File: src/rtl/piso_serializer.sv
// Parallel-in serial-out shifter, MSB first, with back-to-back frame support.
// Optional even-parity trailer bit when PISO_SERIALIZER_PARITY_EN is defined.
module piso_serializer #(
  parameter int          N    = 8,
  parameter logic [N-1:0] INIT = '0
) (
  input  logic         CLK,
  input  logic         RSTN,
  input  logic         CE,
  input  logic [N-1:0] DIN,
  input  logic         LOAD,
  output logic         READY,
  output logic         Q,
  output logic         QV,
  output logic         LAST,
  output logic         dbg_state
);

`ifdef PISO_SERIALIZER_PARITY_EN
  localparam int F = N + 1;
`else
  localparam int F = N;
`endif
  localparam int             CW       = $clog2(F);
  localparam logic [CW-1:0]  CNT_LAST = CW'(F - 1);

  typedef enum logic {
    IDLE  = 1'b0,
    SHIFT = 1'b1
  } state_t;

  state_t        state, state_n;
  logic [CW-1:0] cnt, cnt_n;
  logic [N-1:0]  sreg, sreg_n;
  logic          at_last;
  logic          accept;

`ifdef PISO_SERIALIZER_PARITY_EN
  logic par, par_n;
`endif

  assign at_last   = (state == SHIFT) && (cnt == CNT_LAST);
  assign READY     = (state == IDLE) || at_last;
  assign accept    = LOAD && READY && CE;
  assign dbg_state = state;

  always_ff @(posedge CLK or negedge RSTN) begin
    if (!RSTN) begin
      state <= IDLE;
      cnt   <= '0;
      sreg  <= INIT;
`ifdef PISO_SERIALIZER_PARITY_EN
      par   <= 1'b0;
`endif
    end else begin
      state <= state_n;
      cnt   <= cnt_n;
      sreg  <= sreg_n;
`ifdef PISO_SERIALIZER_PARITY_EN
      par   <= par_n;
`endif
    end
  end

  // A new word may replace the final bit of the current frame in the same edge.
  always_comb begin
    state_n = state;
    cnt_n   = cnt;
    sreg_n  = sreg;
`ifdef PISO_SERIALIZER_PARITY_EN
    par_n   = par;
`endif
    if (CE) begin
      if (accept) begin
        state_n = SHIFT;
        cnt_n   = '0;
        sreg_n  = DIN;
`ifdef PISO_SERIALIZER_PARITY_EN
        par_n   = ^DIN;
`endif
      end else if (state == SHIFT) begin
        if (cnt == CNT_LAST) begin
          state_n = IDLE;
          cnt_n   = '0;
        end else begin
          sreg_n = {sreg[N-2:0], 1'b0};
          cnt_n  = cnt + 1'b1;
        end
      end
    end
  end

  always_comb begin
    Q    = 1'b0;
    QV   = 1'b0;
    LAST = 1'b0;
    if (state == SHIFT) begin
      QV   = 1'b1;
      LAST = at_last;
`ifdef PISO_SERIALIZER_PARITY_EN
      Q    = at_last ? par : sreg[N-1];
`else
      Q    = sreg[N-1];
`endif
    end
  end

endmodule

File: config.mk
export PLATFORM = asap7
export DESIGN_NAME = piso_serializer
export DESIGN_NICKNAME = d
export VERILOG_FILES = /design/src/rtl/piso_serializer.sv
export SDC_FILE = /design/constraint.sdc
export NUM_CORES = 1
export LEC_CHECK = 0
export ABC_AREA = 1
export BUFFER_PORTS_ARGS = -buffer_cell BUFx2_ASAP7_75t_R
export CAP_MARGIN = 40
export CORE_MARGIN = 0.5
export CORE_UTILIZATION = 40
export CORNER = TC
export DETAILED_ROUTE_END_ITERATION = 16
export PLACE_DENSITY = 0.64
export SETUP_SLACK_MARGIN = 50.0
export SLEW_MARGIN = 20
export SYNTH_ARGS = -nofsm -noshare
export SYNTH_HDL_FRONTEND = slang
export SYNTH_SLANG_ARGS = --single-unit
File: constraint.sdc
# times in ps, capacitances in fF
create_clock -name CLK -period 533 [get_ports CLK]
set_clock_uncertainty 20 [all_clocks]
set_input_delay 53.3 -clock CLK [delete_from_list [all_inputs] [get_ports CLK]]
set_output_delay 53.3 -clock CLK [all_outputs]
set_load 1 [all_outputs]
==> results of run 1 <==
[stage by stage]
step                      hold slack [ps]  total power, mW    util  instances
after global placement              39.99          0.09507  0.5008        145
after floorplan                     12.14          0.08989       -         95
after detailed placement            39.75          0.09606  0.5062        146
after global routing                1.913           0.1209  0.5236        151
final                               4.094           0.1162  0.5236        151
after CTS                           3.547           0.1172  0.5236        151
[state kept, by name, summed over array words and instances (netlist names)]
name       cells
cnt            3
dbg_state      1
sreg           8
[cells by family (layout without fill, tap and decap cells)]
kind of cell           after synthesis  in the layout  share of synthesized area
flip-flops                          12             12                     0.4036
buffers and inverters               23             41                     0.1397
AO/OA/AOI/OAI                       25             25                     0.2561
AND/OR/NAND/NOR                     23             23                     0.1966
other                                1             12                   0.003881
[critical path: cells and delay by family (launching register included)]
family        cells  cell delay [ps]
buf+inv           2               37
flops             1               99
simple gates      1               45
[power breakdown]
part / total, mW / internal [mW] / switching (mW) / leakage [nW]
Combinational: 0.0463 / 0.0191 / 0.0272 / 6.54
Clock: 0.0211 / 0.0120 / 0.00914 / 0.443
Sequential: 0.0487 / 0.0397 / 0.00906 / 1.99
Total: 0.116 / 0.0708 / 0.0454 / 8.98
[cell type report]
| type | count | area share |
|---|---|---|
| flip-flops and latches | 12 | 0.3233 |
| tie cells | 12 | 0.03731 |
| inverters | 19 | 0.07150 |
| well taps | 38 | 0.07876 |
| multi-input cells | 48 | 0.3627 |
| repair buffers | 18 | 0.09845 |
| clock buffers | 4 | 0.02798 |
[cell usage after synthesis]
master	instances
AND2x2	6
AO21x2	1
AO22x1	1
AOI21x1	3
BUFx10	1
BUFx2	1
BUFx6f	2
DFFASRHQNx1	12
INVx1	17
INVx6	1
INVx8	1
NAND2x1	8
NOR2x1	5
NOR2x2	1
NOR3x1	2
OA21x2	2
OAI21x1	18
OR2x2	1
TIEHIx1	1
[worst max path at each step]
stage / startpoint / endpoint / slack, ps / cells after the start
final: dbg_state / READY / 236 / 3
after global routing: dbg_state / READY / 225 / 3
after CTS: dbg_state / READY / 234 / 3
after detailed placement: dbg_state / sreg[2] / 243 / 6
after global placement: dbg_state / sreg[3] / 231 / 5
after floorplan: cnt[0] / sreg[6] / 291 / 6
[cell usage in the layout, fill, tap and decap left out]
master and count:
BUFx2 20, INVx6 1, NOR2x2 1, AOI21x1 3, INVx1 17, OAI21x1 18, INVx8 1, AND2x2 6
AO22x1 1, TIEHIx1 12, NAND2x1 8, NOR2x1 5, OA21x2 2, AO21x2 1, DFFASRHQNx1 12, OR2x2 1
BUFx8 1, NOR3x1 2, BUFx6f 1
[layer usage]
layer | wire, um | vias up
M7 | 0 | -
M6 | 0 | 0
M5 | 6 | 0
M4 | 11 | 14
M3 | 82 | 33
M2 | 68 | 395
M1 | - | 301
==> impl_metrics.csv, run 1 <==
group,metric,value,unit
synth,synth_cells,84,
job,drv_cap,0,
drt,drtPass1Iterations,2,
cts,clk_latency,42,ps
cts,path_clk_slew,24,ps
cts,postCtsHoldBufs,1,
critical_path,ff2ff_path_depth,7,
critical_path,rrSetupSlack,244,ps
run_status,outcome,"finished clean",
synth,syn_area,11.27,um^2
sta,finalCriticalPeriod,296.5,ps
sta,relSlewSlack,0.6327,
sta,fin_tns_setup,0,ps
final_layout,ff_latch_area,4.549,um^2
place,gp_congestion,0.4740,
critical_path,cp_slowest_cell,"DFFASRHQNx1",
global_route,grt_pass1_wl,302,um
place,dpl_cell_area,13.60,um^2
critical_path,worstPathCellList,"NOR2x1 > INVx1 > BUFx2",
sta,fmax,3373,MHz
final_layout,antenna_cells,0,
sta,hold_viol,0,
critical_path,max_stage_delay,99,ps
drt,via_per_inst,4.921,
die,fp-row-count,19,
drt,postRouteAntennaNets,0,
drt,wl_per_cell,1.113,um
synth,synth-seq-area-share,0.4036,
sta,rsz0062_at_grt,"no",
critical_path,cp-start-kind,"flip-flop",
critical_path,rr_endpoint,"sreg[1]",
min_path,hold_path_class,"in -> async",
place,hpwl,132.8,um
synth,synthDominantCellAreaShare,0.4036,
die,ios,17,
global_route,grt_pass1_vias,746,
global_route,gr-usage-m4,0.02583,
power,p_leak,8.978,nW
global_route,grt-busiest-layer,"M2",
place,place_ws,242.6,ps
global_route,track_usage,0.06025,
cts,clock_sinks,12,
die,core,26.87,um^2
cts,cts_root_buffer,"BUFx2",
final_layout,fillers,161,
die,fp.dieArea,39.79,um^2
power,peakVddDrop,0.003042,V
synth,yosys.area.top_type,"DFFASRHQNx1",
global_route,m3_usage,0.1125,
synth,synth-seq-cells,12,
drt,via_count,743,
sta,tightest_slew,117.5,ps
synth,synthTopCellsByArea,"DFFASRHQNx1 40%, OAI21x1 19%, INVx1 6.6%",
place,port_buffers,16,
cts,cts_setup_buffers,0,
power,powerDensity,8256,nW/um^2
sta,fin_crit_sh,0.5563,
die,die_width,6.308,um
critical_path,timing.rr.start,"dbg_state",
critical_path,path_max_fanout,6,
cts,clockBufferDepth,2,
synth,ys_warn_count,1,
cts,htreeDepth,1,
sta,finalSetupViolations,0,
final_layout,layout-drive-gt1-share,0.3097,
critical_path,end_kind,"output pin",
synth,ys_types,19,
critical_path,arrival,223,ps
final_layout,area_growth,24.84,%
critical_path,required,460,ps
global_route,overflow,0,
drt,route.detailed.drc,0,
final_layout,design_area,14.07,um^2
cts,cts_buffers,3,
synth,syn_area_per_cell,0.1342,um^2
cts,ctsResizeCount,0,
final_layout,multi_input_area,5.103,um^2
drt,drt_wl_total,168,um
final_layout,finish.net_count,126,
global_route,use_m2,0.1344,
die,initial_utilization,0.4194,
die,die_y,6.308,um
cts,cts_tree,"done",
sta,slew_violations,0,
critical_path,critPathKind,"reg -> out",
global_route,grt_max_degree,15,
drt,drt_iter0_drc,2,
sta,fin_ws,236.5,ps
No activity file was read; power rests on OpenSTA's default activity.
==> inputs of run 2 (changes only) <==
Settings changed: ABC_AREA 1 to 0, PLACE_DENSITY 0.64 to 0.65.
Clock period 533 ps to 290 ps, I/O delays scaled along.
==> impl_metrics.csv, run 2 <==
group,metric,value,unit
place,gp_congestion,0.4910,
final_layout,final_cells,145,
global_route,overflow,0,
power,internal_power,122.6,uW
drt,via_count,799,
power,combPwrFrac,0.480,
synth,async_flop_share,1.000,
critical_path,required,241,ps
synth,synthTopCellsByArea,"DFFASRHQNx1 45%, AO22x2 10%, AO32x1 8.1%",
cts,htreeDepth,1,
sta,hold-worst-slack,3.906,ps
synth,ys_types,19,
sta,hold_viol,0,
critical_path,critPathKind,"reg -> out",
die,initial_utilization,0.4173,
global_route,track_usage,0.07213,
final_layout,multi_input_area,4.389,um^2
sta,fin_crit_sh,0.8570,
power,pwr-share-clk,0.136,
sta,fmax,4024,MHz
place,port_buffers,16,
sta,tightest_slew,66.76,ps
final_layout,largest_register,"sreg",
sta,slew_violations,0,
final_layout,layout.cells.most_common,"BUFx2",
sta,fin_tns_setup,0,ps
critical_path,arrival,200,ps
synth,synthDominantCellAreaShare,0.4515,
cts,clockBufferDepth,2,
critical_path,path_max_fanout,2,
drt,drt_wl_total,185,um
final_layout,layout-drive-gt1-share,0.4312,
die,core,24.14,um^2
run_status,outcome,"finished clean",
synth,yosysMostFrequentCell,"INVx1",
place,dpl_cell_area,12.68,um^2
power,powerDensity,13410,nW/um^2
cts,cts_buffers,3,
drt,postRouteAntennaNets,0,
job,drv_cap,0,
place,place_ws,32.06,ps
synth,synth-seq-cells,12,
synth,synth-seq-area-share,0.4515,
power,peakVddDrop,0.004984,V
min_path,hold_path_class,"in -> reg",
drt,route.detailed.drc,0,
die,fp-row-count,18,
cts,clk_latency,40,ps
synth,synth_common_cells,"13 x INVx1, 12 x DFFASRHQNx1, 9 x NOR2x1",
place,dp_cells,133,
die,die_y,6.018,um
synth,syn_area_per_cell,0.1419,um^2
final_layout,final_cell_mix,"21 x BUFx2, 13 x INVx1, 12 x DFFASRHQNx1, 12 x TIEHIx1, 8 x NOR2x1",
synth,syn_area,10.08,um^2
power,switching_share,0.3499,
die,die_width,6.018,um
drt,wl_per_cell,1.276,um
synth,synth_cells,71,
critical_path,end_kind,"output pin",
global_route,grt_max_degree,14,
final_layout,area_growth,39.65,%
sta,fin_ws,41.47,ps
cts,cts_root_buffer,"BUFx2",
drt,drtPass1Iterations,2,
drt,via_per_inst,5.510,
final_layout,largest_reg_flops,8,
drt,drt_iter0_drc,29,
cts,clock_sinks,12,
place,hpwl,132.2,um
die,ios,17,
sta,rsz0062_at_grt,"yes",
final_layout,fillers,142,
cts,cts_tree,"done",
global_route,grt_pass1_vias,753,
power,seqPwrFrac,0.383,
global_route,grt_pass1_wl,307,um
final_layout,antenna_cells,0,
cts,path_clk_slew,21,ps
die,fp.dieArea,36.22,um^2
critical_path,cp-start-kind,"flip-flop",
sta,relSlewSlack,0.7914,
sta,finalSetupViolations,0,
final_layout,design_area,14.07,um^2
synth,ys.flop_type,"DFFASRHQNx1",
final_layout,finish.net_count,123,
synth,yosys.area.top_type,"DFFASRHQNx1",
final_layout,ff_latch_area,4.549,um^2
power,p_leak,9.523,nW
power,p_switching,66.00,uW
sta,finalCriticalPeriod,248.5,ps
synth,ys_warn_count,1,
==> run 2: cell count changes after synthesis, sizes merged, moves of 3 or more <==
cell   previous run  this run
NAND2             8         1
AO32              0         7
AO22              1         7
NOR2              6         9
AO21              1         4
INV              19        14
AOI21             3         0
OR3               0         3
OAI21            18         3
AND2              6         0
==> run 2: kinds of logic (layout without fill, tap and decap cells) <==
group,Yosys count,in the layout,share of synthesized area
AO/OA/AOI/OAI,24,24,0.2880
buffers and inverters,19,46,0.1143
flip-flops,12,12,0.4515
other,1,12,0.004342
AND/OR/NAND/NOR,15,15,0.1418
==> run 2: layout make-up <==
cell class                      count  share of cell area
Clock buffer                        3             0.01554
Inverter                           14             0.05078
Multi-Input combinational cell     39              0.3119
Sequential cell                    12              0.3233
Tap cell                           36             0.07461
Tie cell                           12             0.03731
Timing Repair Buffer               29              0.1865
==> run 2: worst max-delay path, stage by stage, from the launching register on <==
cell         delay (ps)
DFFASRHQNx1          64
OR3x2                45
NAND2x2              15
BUFx6f               18
BUFx6f               15
==> run 2: worst paths after layout <==
check / to / depth (start not counted) / slack (ps) / start
max in group asynchronous: sreg[5] / 4 / 219 / RSTN
setup / recovery: READY / 4 / 41 / cnt[1]
setup reg to reg: sreg[0] / 6 / 43 / cnt[1]
hold / removal: sreg[0] / 3 / 4 / DIN[0]
min in group asynchronous: dbg_state / 4 / 11 / RSTN
hold reg to reg: cnt[2] / 2 / 53 / cnt[2]
==> run 2: power groups by stage <==
stage	sequential, mW	combinational, mW	clock, mW
after floorplan	0.0777	0.0540	0
after global placement	0.0755	0.0726	0
after detailed placement	0.0758	0.0729	0
after CTS	0.0723	0.0893	0.0264
after global routing	0.0732	0.0946	0.0283
final	0.0723	0.0906	0.0257
==> run 2: through the flow <==
stage	utilization	power (mW)
floorplan	-	0.1318
CTS	0.5779	0.1879
global route	0.5827	0.1960
finish	0.5827	0.1886
global placement	0.5254	0.1481
detailed placement	0.5254	0.1487
==> run 2: timing repair <==
action                     in CTS  in global routing
gates cloned                    0                  0
hold buffers                    4                  0
pin swaps                       9                  1
hold endpoints to repair       13                  0
setup buffers                   5                  0
resized for setup               7                  4
setup endpoints to repair      11                 11
==> run 2: per-layer routing <==
| layer | GRT usage | up-vias | wire, um |
|---|---|---|---|
| M5 | 0.04613 | 0 | 11 |
| M2 | 0.1524 | 427 | 70 |
| M7 | 0 | - | 0 |
| M6 | 0 | 0 | 0 |
| M4 | 0.02058 | 16 | 12 |
| M3 | 0.1376 | 46 | 91 |
| M1 | - | 310 | - |
==> inputs of run 3 (changes only) <==
Settings changed: ABC_AREA 0 to 1, PLACE_DENSITY 0.65 to 0.64.
==> impl_metrics.csv, run 3 (synthesized netlist as in run 1, its figures left out) <==
group,metric,value,unit
drt,postRouteAntennaNets,0,
critical_path,arrival,199,ps
cts,cts_root_buffer,"BUFx2",
die,fp.dieArea,39.79,um^2
sta,fin_ws,41.86,ps
final_layout,final_cell_mix,"25 x BUFx2, 18 x OAI21x1, 17 x INVx1",
critical_path,critPathKind,"reg -> out",
cts,path_clk_slew,24,ps
global_route,grt_pass1_wl,312,um
final_layout,antenna_cells,0,
cts,clk_latency,41,ps
final_layout,largest_register,"sreg",
drt,drt_wl_total,179,um
die,fp-row-count,19,
final_layout,finish.net_count,142,
critical_path,end_kind,"output pin",
sta,fin_crit_sh,0.8557,
cts,htreeDepth,1,
drt,route.detailed.drc,0,
critical_path,timing.rr.start,"cnt[0]",
power,peakVddDrop,0.006317,V
final_layout,layout-drive-gt1-share,0.4109,
power,powerDensity,14590,nW/um^2
cts,clock_sinks,12,
cts,clockBufferDepth,2,
place,gp_congestion,0.4797,
critical_path,cp-start-kind,"flip-flop",
critical_path,rr_endpoint,"sreg[5]",
final_layout,fillers,161,
drt,drtPass1Iterations,2,
critical_path,critPathCapture,"Q",
power,seqPwrFrac,0.373,
sta,rsz0062_at_grt,"yes",
final_layout,largest_reg_flops,8,
critical_path,required,241,ps
drt,via_per_inst,4.737,
sta,relSlewSlack,0.8311,
die,die_width,6.308,um
place,port_buffers,16,
power,p_switching,89.19,uW
global_route,grt_pass1_vias,826,
power,combPwrFrac,0.462,
global_route,track_usage,0.06170,
job,drv_cap,0,
global_route,grt_max_degree,13,
min_path,hold_path_class,"in -> reg",
sta,finalCriticalPeriod,248.1,ps
final_layout,fin_util,0.5947,
final_layout,area_growth,41.79,%
drt,drt_iter0_drc,5,
sta,fin_tns_setup,0,ps
global_route,overflow,0,
critical_path,ff2ff_path_depth,6,
run_status,outcome,"finished clean",
critical_path,crit_path_start,"dbg_state",
die,ios,17,
cts,cts_buffers,3,
final_layout,multi_input_area,5.511,um^2
sta,tightest_slew,54.05,ps
sta,hold_viol,0,
die,core,26.87,um^2
cts,cts_tree,"done",
critical_path,path_max_fanout,3,
drt,wl_per_cell,1.072,um
final_layout,ff_latch_area,4.549,um^2
place,place_ws,24.55,ps
sta,fmax,4030,MHz
power,pwr-share-clk,0.165,
sta,finalSetupViolations,0,
die,initial_utilization,0.4194,
die,die_y,6.308,um
power,switching_share,0.3825,
place,hpwl,132.3,um
power,p_leak,11.80,nW
critical_path,rrSetupSlack,49,ps
power,internal_power,144.0,uW
drt,via_count,791,
sta,slew_violations,0,
final_layout,layout.cells.most_common,"BUFx2",
run 3: cell types whose count changed in the layout (fill, tap and decap cells not counted), moves of 5 or more:
cell / before / now
AO22x2: 7 / 0
NAND2x1: 0 / 7
AO32x1: 7 / 0
AND2x4: 0 / 5
OAI21x1: 3 / 18
run 3: metrics by stage:
stage	cell area [um^2]	hold WS [ps]	power [mW]	cells
floorplan	11.81	-12.16	0.1671	95
global placement	13.69	15.44	0.1774	147
detailed placement	13.69	15.43	0.1786	147
CTS	15.60	0.2772	0.2304	166
global route	15.98	0.1903	0.2424	167
finish	15.98	0.9019	0.2332	167
run 3: worst max-delay path, stage by stage, from the launching register on:
cell         delay [ps]
DFFASRHQNx1          80
BUFx3                32
BUFx6f               19
NOR2x1                9
BUFx3                18
run 3: repair_timing:
action / 4_1_cts / 5_1_grt
setup endpoints to repair: 10 / 9
resized for setup: 8 / 5
hold buffers: 8 / 0
endpoints found under the hold margin: 16 / 0
pin swaps: 5 / 2
setup buffers: 7 / 1
run 3: metal layers:
metal,GRT usage,wire [um]
M7,0,0
M6,0,0
M5,0.02232,4
M4,0.02273,11
M3,0.1227,92
M2,0.1352,69
run 3: worst min-delay path by stage:
stage | startpoint | end | slack (ps) | cells past startpoint
floorplan | RSTN | cnt[0] | -12 | 0
global placement | RSTN | cnt[2] | 15 | 1
detailed placement | RSTN | cnt[2] | 15 | 1
CTS | DIN[4] | sreg[4] | 0.3 | 4
global route | DIN[7] | sreg[7] | 0.2 | 4
finish | DIN[7] | sreg[7] | 0.9 | 4
run 3: cell type report:
class,instances,share of cell area
flip-flops and latches,12,0.2847
inverters,19,0.06296
tie cells,12,0.03285
clock buffers,4,0.02464
repair buffers,34,0.1807
well taps,38,0.06934
multi-input cells,48,0.3449
run 3: power by group through the flow:
stage | combinational (mW) | clock, mW | sequential (mW)
6_report | 0.108 | 0.0385 | 0.0869
5_1_grt | 0.114 | 0.0407 | 0.0881
4_1_cts | 0.104 | 0.0393 | 0.0868
3_5_place_dp | 0.0894 | 0 | 0.0892
3_3_place_gp | 0.0886 | 0 | 0.0888
2_1_floorplan | 0.0801 | 0 | 0.0870
